## src/rtl/stream_record_pkg.sv

```systemverilog
// Stream record layout shared by the Ax snooper and its replay counterpart:
// field offsets, record type codes and the decoded Ax command record.
package stream_record_pkg;

  localparam logic [2:0] REC_AR = 3'd0;
  localparam logic [2:0] REC_AW = 3'd1;
  localparam logic [2:0] REC_R  = 3'd2;
  localparam logic [2:0] REC_W  = 3'd3;
  localparam logic [2:0] REC_B  = 3'd4;

  localparam int DEF_ID_W   = 32;
  localparam int DEF_LEN_W  = 8;
  localparam int DEF_ADDR_W = 64;

  typedef struct packed {
    logic [DEF_ID_W-1:0]   id;
    logic [DEF_LEN_W-1:0]  len;
    logic [DEF_ADDR_W-1:0] addr;
  } ax_cmd_t;

  // Fields are packed from the MSB down: type, id, len; addr sits at bit 0.
  function automatic int type_lsb(input int dw, input int stw);
    return dw - stw;
  endfunction

  function automatic int id_lsb(input int dw, input int stw, input int idw);
    return dw - stw - idw;
  endfunction

  function automatic int len_lsb(input int dw, input int stw, input int idw, input int lw);
    return dw - stw - idw - lw;
  endfunction

  function automatic int addr_lsb();
    return 0;
  endfunction

endpackage

```

## src/rtl/axi_ax_cmd_fifo.sv

```systemverilog
// Synchronous command FIFO; full/empty are derived from the occupancy count.
module axi_ax_cmd_fifo #(
  parameter int WIDTH = 104,
  parameter int DEPTH = 4
) (
  input  logic                     i_clk,
  input  logic                     i_rst_n,
  input  logic                     i_push,
  input  logic [WIDTH-1:0]         i_data,
  input  logic                     i_pop,
  output logic [WIDTH-1:0]         o_data,
  output logic                     o_full,
  output logic                     o_empty,
  output logic [$clog2(DEPTH):0]   o_occupancy
);

  localparam int PTR_W = $clog2(DEPTH);
  localparam int CNT_W = PTR_W + 1;

  logic [WIDTH-1:0] r_mem [DEPTH];
  logic [PTR_W-1:0] r_wr_ptr;
  logic [PTR_W-1:0] r_rd_ptr;
  logic [CNT_W-1:0] r_count;

  always_ff @(posedge i_clk or negedge i_rst_n) begin
    if (!i_rst_n) begin
      r_wr_ptr <= '0;
      r_rd_ptr <= '0;
      r_count  <= '0;
    end else begin
      if (i_push) r_wr_ptr <= r_wr_ptr + PTR_W'(1);
      if (i_pop)  r_rd_ptr <= r_rd_ptr + PTR_W'(1);
      case ({i_push, i_pop})
        2'b10:   r_count <= r_count + CNT_W'(1);
        2'b01:   r_count <= r_count - CNT_W'(1);
        default: r_count <= r_count;
      endcase
    end
  end

  always_ff @(posedge i_clk) begin
    if (i_push) r_mem[r_wr_ptr] <= i_data;
  end

  assign o_data      = r_mem[r_rd_ptr];
  assign o_full      = (r_count == CNT_W'(DEPTH));
  assign o_empty     = (r_count == '0);
  assign o_occupancy = r_count;

endmodule

```

## src/rtl/stream_to_axi_ax.sv

```systemverilog
// Decodes snooped Ax records from an AXI-Stream link, filters by record type,
// buffers matching commands and replays them on an AXI4 address channel.
module stream_to_axi_ax
  import stream_record_pkg::*;
#(
  parameter int                           DATA_WIDTH        = 128,
  parameter int                           ADDR_WIDTH        = 64,
  parameter int                           ID_WIDTH          = 32,
  parameter int                           BURST_LEN         = 8,
  parameter int                           LOCK_WIDTH        = 2,
  parameter int                           USER_WIDTH        = 64,
  parameter int                           STREAM_TYPE_WIDTH = 3,
  parameter logic [STREAM_TYPE_WIDTH-1:0] STREAM_TYPE       = 3'b0,
  parameter int                           FIFO_DEPTH        = 4,
  parameter logic [2:0]                   DEF_SIZE          = 3'd4,
  parameter logic [1:0]                   DEF_BURST         = 2'b01,
  parameter logic [3:0]                   DEF_CACHE         = 4'b0011,
  parameter logic [2:0]                   DEF_PROT          = 3'b000
) (
  input  logic                          clk,
  input  logic                          resetn,
  input  logic [DATA_WIDTH-1:0]         s_tdata,
  input  logic                          s_tvalid,
  input  logic                          s_tlast,
  output logic                          s_tready,
  output logic [ID_WIDTH-1:0]           AXIM_axid,
  output logic [ADDR_WIDTH-1:0]         AXIM_axaddr,
  output logic [BURST_LEN-1:0]          AXIM_axlen,
  output logic [2:0]                    AXIM_axsize,
  output logic [1:0]                    AXIM_axburst,
  output logic [LOCK_WIDTH-1:0]         AXIM_axlock,
  output logic [3:0]                    AXIM_axcache,
  output logic [2:0]                    AXIM_axprot,
  output logic [3:0]                    AXIM_axregion,
  output logic [3:0]                    AXIM_axqos,
  output logic [USER_WIDTH-1:0]         AXIM_axuser,
  output logic                          AXIM_axvalid,
  input  logic                          AXIM_axready,
  output logic [15:0]                   drop_count,
  output logic [15:0]                   err_count,
  output logic [$clog2(FIFO_DEPTH):0]   occupancy
);

  localparam int TYPE_LSB = type_lsb(DATA_WIDTH, STREAM_TYPE_WIDTH);
  localparam int ID_LSB   = id_lsb(DATA_WIDTH, STREAM_TYPE_WIDTH, ID_WIDTH);
  localparam int LEN_LSB  = len_lsb(DATA_WIDTH, STREAM_TYPE_WIDTH, ID_WIDTH, BURST_LEN);
  localparam int CMD_W    = ID_WIDTH + BURST_LEN + ADDR_WIDTH;

  if (STREAM_TYPE_WIDTH + ID_WIDTH + BURST_LEN + ADDR_WIDTH > DATA_WIDTH) begin : g_bad_layout
    $error("stream_to_axi_ax: record fields do not fit in DATA_WIDTH");
  end

  function automatic logic [15:0] sat_inc(input logic [15:0] v);
    return (v == 16'hFFFF) ? v : v + 16'd1;
  endfunction

  logic [STREAM_TYPE_WIDTH-1:0] w_type;
  logic [ID_WIDTH-1:0]          w_id;
  logic [BURST_LEN-1:0]         w_len;
  logic [ADDR_WIDTH-1:0]        w_addr;
  logic                         w_unused_tdata;
  logic                         w_accept;
  logic                         w_match;
  logic                         w_push;
  logic                         w_pop;
  logic                         w_full;
  logic                         w_empty;
  logic [CMD_W-1:0]             w_head;
  logic [15:0]                  r_drop_count;
  logic [15:0]                  r_err_count;

  assign w_type         = s_tdata[TYPE_LSB +: STREAM_TYPE_WIDTH];
  assign w_id           = s_tdata[ID_LSB +: ID_WIDTH];
  assign w_len          = s_tdata[LEN_LSB +: BURST_LEN];
  assign w_addr         = s_tdata[ADDR_WIDTH-1:0];
  assign w_unused_tdata = ^s_tdata;

  // Tready is forced low while reset is held so no beat is taken during reset.
  assign s_tready = resetn & ~w_full;
  assign w_accept = s_tvalid & s_tready;
  assign w_match  = (w_type == STREAM_TYPE);
  assign w_push   = w_accept & w_match & s_tlast;
  assign w_pop    = AXIM_axvalid & AXIM_axready;

  axi_ax_cmd_fifo #(
    .WIDTH (CMD_W),
    .DEPTH (FIFO_DEPTH)
  ) u_fifo (
    .i_clk       (clk),
    .i_rst_n     (resetn),
    .i_push      (w_push),
    .i_data      ({w_id, w_len, w_addr}),
    .i_pop       (w_pop),
    .o_data      (w_head),
    .o_full      (w_full),
    .o_empty     (w_empty),
    .o_occupancy (occupancy)
  );

  always_ff @(posedge clk or negedge resetn) begin
    if (!resetn) begin
      r_drop_count <= '0;
      r_err_count  <= '0;
    end else if (w_accept) begin
      if (!w_match)      r_drop_count <= sat_inc(r_drop_count);
      else if (!s_tlast) r_err_count  <= sat_inc(r_err_count);
    end
  end

  assign drop_count = r_drop_count;
  assign err_count  = r_err_count;

  // Head fields are masked while empty so stale storage never reaches the port.
  assign AXIM_axvalid  = ~w_empty;
  assign AXIM_axid     = w_empty ? '0 : w_head[CMD_W-1 -: ID_WIDTH];
  assign AXIM_axlen    = w_empty ? '0 : w_head[ADDR_WIDTH +: BURST_LEN];
  assign AXIM_axaddr   = w_empty ? '0 : w_head[ADDR_WIDTH-1:0];
  assign AXIM_axsize   = DEF_SIZE;
  assign AXIM_axburst  = DEF_BURST;
  assign AXIM_axlock   = '0;
  assign AXIM_axcache  = DEF_CACHE;
  assign AXIM_axprot   = DEF_PROT;
  assign AXIM_axregion = '0;
  assign AXIM_axqos    = '0;
  assign AXIM_axuser   = '0;

endmodule

```

## config.mk

```make
export PLATFORM = ihp-sg13g2
export DESIGN_NAME = stream_to_axi_ax
export DESIGN_NICKNAME = d
export VERILOG_FILES = /design/src/rtl/stream_record_pkg.sv /design/src/rtl/axi_ax_cmd_fifo.sv /design/src/rtl/stream_to_axi_ax.sv
export SDC_FILE = /design/constraint.sdc
export NUM_CORES = 1
export LEC_CHECK = 0
export ABC_AREA = 1
export BUFFER_PORTS_ARGS = -buffer_cell sg13g2_buf_2
export CAP_MARGIN = 20
export CORE_UTILIZATION = 52
export CTS_CLUSTER_SIZE = 4
export DETAILED_ROUTE_END_ITERATION = 10
export GPL_ROUTABILITY_DRIVEN = 0
export GPL_TIMING_DRIVEN = 1
export HOLD_SLACK_MARGIN = 0.08
export PLACE_DENSITY_LB_ADDON = 0.15
export SLEW_MARGIN = 10
export SYNTH_ARGS = -nofsm -noshare
export SYNTH_HDL_FRONTEND = slang
export SYNTH_SLANG_ARGS = --single-unit
```

## constraint.sdc

```tcl
create_clock -name clk -period 1.7 [get_ports clk]
set_input_delay 0.34 -clock clk [delete_from_list [all_inputs] [get_ports clk]]
set_output_delay 0.34 -clock clk [all_outputs]
set_load 0.01 [all_outputs]
```

==> impl_metrics.ini, run 1 <==
[power_and_ir_drop]
seq_power_share_pct = 35.8
switching_share_pct = 23.57
clkPwrFrac_pct = 38.3
leakagePower_nw = 1665
pwr_density_cell_nw_per_um2 = 815.4
ir_drop_mv = 41.88
combPwrFrac_pct = 25.9
internal_power_mw = 36.67
p_switching_mw = 11.31

[final_layout]
num-fill-cells = 3038
fin_nets = 3837
drive_gt1_share_pct = 23.46
final_cells = 3717
multiInputGateArea_um2 = 14950
post-route-util_pct = 76.99
antenna_cells = 0
ff_latch_area_um2 = 22300
fin_area_um2 = 58840
syn2layout_area_growth_pct = 46.98

[floorplanning]
taps = 0
core_area_um2 = 76420
io_pins = 360
rows = 73
die_w_um = 312.5
die_h_um = 312.5
start_util_pct = 52.38
dieArea_um2 = 97630

[placement]
place_inst = 3432
pre_cts_ws_ns = -0.1496
dpl-instance-area_um2 = 47110
hpwl_um = 61800
port_buffers = 252

[sta]
slew_viol_final = 0
setup_viol = 64
fmax_mhz = 559.3
tns_ns = -1.696
period_share_pct = 105.2
hold_violations = 0
max_slew_margin_pct = 88.70
period_minus_slack_ns = 1.788
rsz0062_at_grt = yes
worstMarginPinSlew_ns = 0.2834
finClkSkew_ns = 0.006905
fin_ws_ns = -0.08790
drv_fanout = 1

[clock_tree]
htree_levels = 5
clockBufferDepth = 4
cts_tree = done
cts-root-buf = buf_8
insertion_delay_ns = 0.49
cts_buffers = 163
cts_sinks = 455
clk_pin_slew_worst_paths_ns = 0.02

[route]
initialDrtViolationCount = 1029
vias = 20250
wl_per_cell_um = 23.99
dr.pass1.iters = 4
metal3WireLength_um = 36210
wirelength_um = 89170
wl_metal2_um = 50170
viasPerCell = 5.447
ant_nets = 0
drc = 0
wl_metal4_um = 2772

[synth]
yosysSeqAreaShare_pct = 55.68
ys_warn_count = 1
syn_area_per_cell_um2 = 15.27
ys_ff_latch = 455
synthCells = 2621
syn-cell-area_um2 = 40030
synth_cell_types = 23

[run]
maxCapViolCount = 0

[worst_setup_path]
worstSetupEndpointType = output port
crit_family = buffers and inverters
worstPathRequired_ns = 1.36
slowest_stage = dfrbpq_2
critical_path_class = register to output port
critPathMaxFanout = 8
cp-start-kind = register
arrival_ns = 1.45
max_stage_delay_ns = 0.21
crit_buf_inv = 5
cp_cell_sequence = inv_4 > buf_8 > buf_4 > buf_4 > nand2b_1 > nand3_1 > a21oi_2 > buf_8
rrSetupSlack_ns = 0.08

[hold_path]
hold_class = input port to register

[global_routing]
grt_max_degree = 17
overflow = 0
antenna_found_initial = 0
grt_pass1_wl_um = 137400
grt_pass1_vias = 20660
grt_usage_pct = 11.47

[status]
violations = fanout limit, setup timing
status = complete, but fails checks
## worst reg2reg max path, stage by stage (launching register included)
cell      delay (ns)
dfrbpq_2        0.20
nand2_2         0.08
nor3_2          0.12
nand4_1         0.16
nor3_2          0.13
nand3_1         0.12
buf_1           0.10
nor3_2          0.11
nand3_1         0.11
buf_4           0.10
nand2_2         0.06
buf_8           0.11
nand2_2         0.06
nand2_2         0.03
## registers in the layout, summed over array words and instances (netlist names)
name and count:
drop_count 16, err_count 16, u_fifo.o_occupancy 3, u_fifo.r_mem 416, u_fifo.r_rd_ptr 2, u_fifo.r_wr_ptr 2
## power groups by stage
stage / Combinational, mW / Clock, mW / Sequential (mW)
after floorplan: 5.08 / 0 / 17.1
after global placement: 8.37 / 0 / 17.2
after detailed placement: 8.53 / 0 / 17.3
after CTS: 11.4 / 18.4 / 17.2
after global routing: 13.4 / 19.0 / 17.3
final: 12.4 / 18.4 / 17.2
## logic make-up after synthesis
kind of cell	share of synthesized area [%]
flip-flops	55.68
AND/OR/NAND/NOR	17.93
buffers and inverters	8.711
multiplexers	0.04532
AO/OA/AOI/OAI	16.84
other	0.03626
XOR/XNOR	0.7615
## Yosys cell counts
master / n / area share, %
buf_4: 2 / 0.073
nor2_1: 13 / 0.24
o21ai_1: 527 / 12
nor3_2: 5 / 0.20
mux2_1: 1 / 0.045
inv_1: 238 / 3.2
xnor2_1: 12 / 0.44
nand2b_1: 209 / 4.7
nor3_1: 3 / 0.068
buf_1: 245 / 4.4
buf_2: 32 / 0.73
nand3_1: 142 / 3.2
tielo: 1 / 0.018
buf_8: 4 / 0.24
nand2_2: 23 / 0.63
nor2b_1: 9 / 0.20
dfrbpq_1: 455 / 56
tiehi: 1 / 0.018
nand4_1: 4 / 0.11
a21oi_1: 216 / 4.9
xor2_1: 9 / 0.33
and2_1: 1 / 0.023
nand2_1: 469 / 8.5
## cell type report
cell class	count	area share (%)
Sequential cell	455	37.91
Inverter	238	2.248
Multi-Input combinational cell	1643	25.41
Clock buffer	177	12.42
Tie cell	502	6.192
Timing Repair Buffer	701	15.81
Clock inverter	1	0.009251
## per-layer routing
layer	part of all wire, %	up-vias	GRT usage (%)
Metal1	-	10500	-
Metal2	56	9269	29.77
Metal3	41	474	17.17
Metal4	3.1	5	0.2303
Metal5	0.021	-	0
## final timing paths
check,startpoint,to,cells after the start
setup / recovery,u_fifo.r_rd_ptr[0]$_DFFE_PN0P_,AXIM_axaddr[3],8
hold / removal,s_tdata[113],u_fifo.r_mem[3][92]$_DFFE_PP_,3
setup reg to reg,drop_count[0]$_DFFE_PN0P_,drop_count[5]$_DFFE_PN0P_,13
hold reg to reg,u_fifo.r_mem[1][2]$_DFFE_PP_,u_fifo.r_mem[1][2]$_DFFE_PP_,2
max in group asynchronous,resetn,u_fifo.r_wr_ptr[1]$_DFFE_PN0P_,5
min in group asynchronous,resetn,drop_count[13]$_DFFE_PN0P_,2
## cells in the final DEF (no fill, tap or decap), drive strengths merged
cell / Yosys / layout
a21oi: 216 / 216
dlygate4sd3: 0 / 57
nor2b: 9 / 9
xnor2: 12 / 12
mux2: 1 / 1
tiehi: 1 / 420
nand3: 142 / 142
xor2: 9 / 9
nor2: 13 / 13
and2: 1 / 1
tielo: 1 / 82
nand4: 4 / 4
nor3: 8 / 8
inv: 238 / 239
buf: 283 / 821
dfrbpq: 455 / 455
nand2b: 209 / 209
nand2: 492 / 492
o21ai: 527 / 527
## repair_timing
| action | CTS | global route |
|---|---|---|
| hold buffers | 54 | 3 |
| resized for setup | 338 | 134 |
| endpoints found under the setup margin | 107 | 465 |
| setup buffers | 21 | 32 |
| hold endpoints to repair | 148 | 4 |
| pin swaps | 58 | 58 |
## through the flow
step                      total power [mW]  hold WS [ns]
after floorplan                      22.16        0.2657
after global placement               25.58        0.2746
final                                47.98        0.1161
after global routing                 49.71       0.07752
after detailed placement             25.78        0.2778
after CTS                            46.97       0.08134
(Power assumes the default switching activity.)
==> run 2, diff against run 1 <==
--- a/config.mk
+++ b/config.mk
@@ -15,6 +15,7 @@
 export GPL_TIMING_DRIVEN = 1
 export HOLD_SLACK_MARGIN = 0.08
 export PLACE_DENSITY_LB_ADDON = 0.15
+export REMOVE_ABC_BUFFERS = 1
 export SLEW_MARGIN = 10
 export SYNTH_ARGS = -nofsm -noshare
 export SYNTH_HDL_FRONTEND = slang
==> impl_metrics.ini, run 2 (synthesized netlist as in run 1, its figures left out) <==
[power_and_ir_drop]
pwr_density_cell_nw_per_um2 = 825.4
total_power_mw = 49.50
ir_drop_mv = 49.32
leakagePower_nw = 1645

[placement]
hpwl_um = 62320
dpl-instance-area_um2 = 47170
port_buffers = 252

[final_layout]
regMostFlops = u_fifo.r_mem
drive_gt1_share_pct = 23.25
largest_reg_flops = 416
multiInputGateArea_um2 = 14970
fin_nets = 3866
ff_latch_area_um2 = 22300
fin_area_um2 = 59970
layout_commonest_cell = o21ai_1
antenna_cells = 0
layout_common_cells = o21ai_1 (527), nand2_1 (468), dfrbpq_1 (449), tiehi (420), buf_2 (319)
syn2layout_area_growth_pct = 49.82
num-fill-cells = 2883

[clock_tree]
cts_sinks = 455
clockBufferDepth = 4
insertion_delay_ns = 0.48
cts-root-buf = buf_8
htree_levels = 5
cts_tree = done
cts_buffers = 163
clk_pin_slew_worst_paths_ns = 0.02

[sta]
finClkSkew_ns = 0.008825
hold_ws_ns = 0.1152
fin_ws_ns = -0.09454
slew_viol_final = 0
worstMarginPinSlew_ns = 0.2461
max_slew_margin_pct = 90.19
setup_viol = 94
fmax_mhz = 557.2
drv_fanout = 1
tns_ns = -4.023
rsz0062_at_grt = yes
hold_violations = 0
period_minus_slack_ns = 1.795
period_share_pct = 105.6

[floorplanning]
die_w_um = 312.5
io_pins = 360
start_util_pct = 52.38
rows = 73
die_h_um = 312.5
core_area_um2 = 76420
dieArea_um2 = 97630
taps = 0

[hold_path]
hold_class = input port to register
min_from = s_tdata[32]
min_path_cells = 3
min_to = u_fifo.r_mem[0][32]$_DFFE_PP_

[global_routing]
grt_use_metal3_pct = 17.83
grt_max_degree = 17
metal4_usage_pct = 0.1738
grt_usage_pct = 11.62
use_metal2_pct = 29.66
overflow = 0
grt_pass1_wl_um = 139000
grt_pass1_vias = 20600
top_usage_layer = Metal2
antenna_found_initial = 0

[status]
violations = fanout limit, setup timing
status = complete, but fails checks

[route]
wirelength_um = 91470
dr.pass1.iters = 5
vias = 20430
viasPerCell = 5.453
wl_per_cell_um = 24.42
initialDrtViolationCount = 1125
ant_nets = 0
drc = 0

[worst_setup_path]
slowest_stage = dfrbpq_2
crit_family = buffers and inverters
crit_buf_inv = 6
critPathMaxFanout = 8
arrival_ns = 1.45
worstPathRequired_ns = 1.36
critical_path_class = register to output port
cp_common_cell = buf_16
cp_cell_sequence = buf_2 > buf_8 > buf_16 > buf_16 > buf_16 > nand2b_1 > nand3_1 > a21oi_2 > buf_2
r2r_start = u_fifo.o_occupancy[1]$_DFFE_PN0P_
timing.critical_path.from = u_fifo.r_rd_ptr[0]$_DFFE_PN0P_
cp-start-kind = register
timing.rr.end = u_fifo.o_occupancy[2]$_DFFE_PN0P_
rrSetupSlack_ns = -0.04
worstSetupEndpointType = output port
max_stage_delay_ns = 0.21
rr_worst_depth = 22

[run]
maxCapViolCount = 0
-- run 2: worst max path at each step --
stage                     cells past startpoint  slack (ns)                             to
after floorplan                               8       -3.76   u_fifo.r_mem[2][0]$_DFFE_PP_
after global placement                       12       -0.03  u_fifo.r_mem[3][27]$_DFFE_PP_
after detailed placement                     12       -0.12  u_fifo.r_mem[2][15]$_DFFE_PP_
after CTS                                     9       -0.13                AXIM_axaddr[16]
after global routing                          9       -0.22                  AXIM_axlen[6]
final                                         9       -0.09                  AXIM_axlen[7]
-- run 2: report_power, final --
| group | switching (mW) | total [mW] | internal, mW |
|---|---|---|---|
| combinational | 6.43 | 13.9 | 7.50 |
| clock | 4.73 | 18.4 | 13.7 |
| sequential | 0.532 | 17.2 | 16.6 |
-- run 2: timing repair --
action                     CTS  global route
pin swaps                  103            69
cloned                       0             0
hold buffers                53             2
hold endpoints to repair   161             2
setup buffers               47            37
setup endpoints to repair  105           428
gates resized for setup    371           153
-- run 2: per-stage QoR --
step,cells,setup WS (ns),utilization (%)
floorplan,2838,-3.756,-
global placement,3442,-0.02970,61.72
detailed placement,3442,-0.1202,61.72
CTS,3718,-0.1269,76.42
global route,3746,-0.2151,78.47
finish,3746,-0.09454,78.47
-- run 2: cell type report --
class,instances,share of cell area (%)
clock inverters,1,0.009076
repair buffers,730,17.39
tie cells,502,6.075
inverters,238,2.187
flip-flops and latches,455,37.18
clock buffers,177,12.19
multi-input cells,1643,24.97
-- run 2: worst register-to-register path, delay by kind of cell, from the launching register on --
family          cells  stage delay, ns
flops               1            0.18
simple gates        1            0.08
buf+inv            19            1.13
xor+xnor            1            0.12
compound gates      1            0.10
-- run 2: per-layer routing --
layer | up-vias | share of wire (%) | wire length, µm
Metal1 | 10560 | - | -
Metal2 | 9434 | 55 | 50310
Metal3 | 429 | 42 | 38340
Metal4 | 0 | 3.1 | 2821
Metal5 | - | 0 | 0
==> run 3, diff against run 2 <==
--- a/config.mk
+++ b/config.mk
@@ -14,8 +14,10 @@
 export GPL_ROUTABILITY_DRIVEN = 0
 export GPL_TIMING_DRIVEN = 1
 export HOLD_SLACK_MARGIN = 0.08
+export MAX_ROUTING_LAYER = Metal4
 export PLACE_DENSITY_LB_ADDON = 0.15
 export REMOVE_ABC_BUFFERS = 1
+export SETUP_SLACK_MARGIN = 0.4
 export SLEW_MARGIN = 10
 export SYNTH_ARGS = -nofsm -noshare
 export SYNTH_HDL_FRONTEND = slang
==> constraint.sdc (replaced) <==
create_clock -name clk -period 1.7 [get_ports clk]
set_input_delay 0.17 -clock clk [delete_from_list [all_inputs] [get_ports clk]]
set_output_delay 0.17 -clock clk [all_outputs]
set_load 0.01 [all_outputs]
==> impl_metrics.ini, run 3 (synthesized netlist as in run 1, its figures left out) <==
[global_routing]
grt_max_degree = 17
overflow = 0
grt_pass1_wl_um = 145100
grt_pass1_vias = 20940
antenna_found_initial = 0
grt_usage_pct = 16.78

[sta]
fin_ws_ns = -0.03191
drv_fanout = 1
max_slew_margin_pct = 89.43
period_minus_slack_ns = 1.732
period_share_pct = 101.9
hold_violations = 0
slew_viol_final = 0
worstMarginPinSlew_ns = 0.2650
setup_viol = 1
hold_ws_ns = 0.1453
fmax_mhz = 577.4
rsz0062_at_grt = yes
finClkSkew_ns = 0.009804

[floorplanning]
io_pins = 360
core_area_um2 = 76420
dieArea_um2 = 97630
die_h_um = 312.5
rows = 73
taps = 0
start_util_pct = 52.38
die_w_um = 312.5

[clock_tree]
cts_tree = done
htree_levels = 5
clockBufferDepth = 4
cts_sinks = 455
cts-root-buf = buf_8
clk_pin_slew_worst_paths_ns = 0.02
insertion_delay_ns = 0.49
cts_buffers = 163

[worst_setup_path]
rr_worst_depth = 12
timing.critical_path.from = u_fifo.r_rd_ptr[0]$_DFFE_PN0P_
worstPathRequired_ns = 1.53
critPathMaxFanout = 8
arrival_ns = 1.56
worstSetupEndpointType = output port
timing.rr.end = drop_count[8]$_DFFE_PN0P_
critical_path_class = register to output port
r2r_start = drop_count[2]$_DFFE_PN0P_
rrSetupSlack_ns = 0.13
endpoint = AXIM_axaddr[40]
cp-start-kind = register

[placement]
hpwl_um = 62400
dpl-instance-area_um2 = 46760
place_inst = 3432
port_buffers = 252

[route]
metal3WireLength_um = 41760
initialDrtViolationCount = 1598
vias = 22130
dr.pass1.iters = 5
wirelength_um = 105600
viasPerCell = 5.738
ant_nets = 0
wl_metal2_um = 57710
drc = 0
wl_per_cell_um = 27.39
wl_metal4_um = 6148

[final_layout]
num-fill-cells = 2383
fin_nets = 3976
multiInputGateArea_um2 = 15100
layout_commonest_cell = o21ai_1
largest_reg_flops = 416
fin_area_um2 = 63790
ff_latch_area_um2 = 22310
regMostFlops = u_fifo.r_mem
post-route-util_pct = 83.46
syn2layout_area_growth_pct = 59.34
antenna_cells = 0
final_cells = 3856
drive_gt1_share_pct = 24.48
layout_common_cells = o21ai_1 (527), dfrbpq_1 (444), nand2_1 (434), tiehi (420), buf_2 (302)

[power_and_ir_drop]
pwr_density_cell_nw_per_um2 = 785.7
leakagePower_nw = 1547
ir_drop_mv = 13.76
total_power_mw = 50.12

[status]
status = complete, but fails checks
violations = fanout limit, setup timing

[hold_path]
hold_class = input port to register

[run]
maxCapViolCount = 0
==> run 3: final cells by class <==
class | count | share of cell area (%)
Inverter | 238 | 2.091
Multi-Input combinational cell | 1643 | 23.68
Clock inverter | 1 | 0.008534
Sequential cell | 455 | 34.98
Timing Repair Buffer | 840 | 22.08
Clock buffer | 177 | 11.46
Tie cell | 502 | 5.712
==> run 3: worst min path at each step <==
stage,from,to,slack [ns],cells past startpoint
6_report,s_tdata[126],drop_count[15]$_DFFE_PN0P_,0.15,5
5_1_grt,s_tdata[126],drop_count[15]$_DFFE_PN0P_,0.09,5
4_1_cts,s_tdata[126],drop_count[15]$_DFFE_PN0P_,0.09,5
3_5_place_dp,u_fifo.r_mem[0][16]$_DFFE_PP_,u_fifo.r_mem[0][16]$_DFFE_PP_,0.28,2
3_3_place_gp,u_fifo.r_mem[0][59]$_DFFE_PP_,u_fifo.r_mem[0][59]$_DFFE_PP_,0.28,2
2_1_floorplan,resetn,drop_count[0]$_DFFE_PN0P_,0.27,0
==> run 3: repair_timing <==
item	in CTS	in global routing
pin swaps	118	136
gates cloned	0	0
setup buffers	52	86
hold buffers	108	0
resized for setup	449	369
endpoints found under the setup margin	557	551
endpoints found under the hold margin	431	0
==> run 3: per-layer routing <==
metal	vias to the layer above	track usage, %	part of all wire, %
Metal4	0	0.5128	5.8
Metal3	942	18.35	40
Metal2	10390	31.08	55
Metal1	10800	-	-
Metal5	-	-	0
==> run 3: critical path: stages (launching register included) <==
cell      delay, ns
dfrbpq_2       0.22
inv_4          0.05
buf_8          0.09
buf_16         0.09
buf_16         0.08
buf_4          0.10
a21oi_1        0.12
o21ai_1        0.11
a21oi_1        0.11
buf_2          0.11
==> run 3: per-stage QoR <==
stage / setup WS, ns / setup TNS [ns]
2_1_floorplan: -3.710 / -1916.33
3_3_place_gp: 0.06943 / 0
3_5_place_dp: -0.07413 / -0.5168
4_1_cts: -0.0008279 / -0.0008279
5_1_grt: -0.2008 / -4.144
6_report: -0.03191 / -0.03191
==> run 3: power by group <==
part	internal, mW	switching [mW]	total (mW)
logic	7.60	6.77	14.4
clock network	13.7	4.86	18.5
registers	16.7	0.569	17.2
total	37.9	12.2	50.1
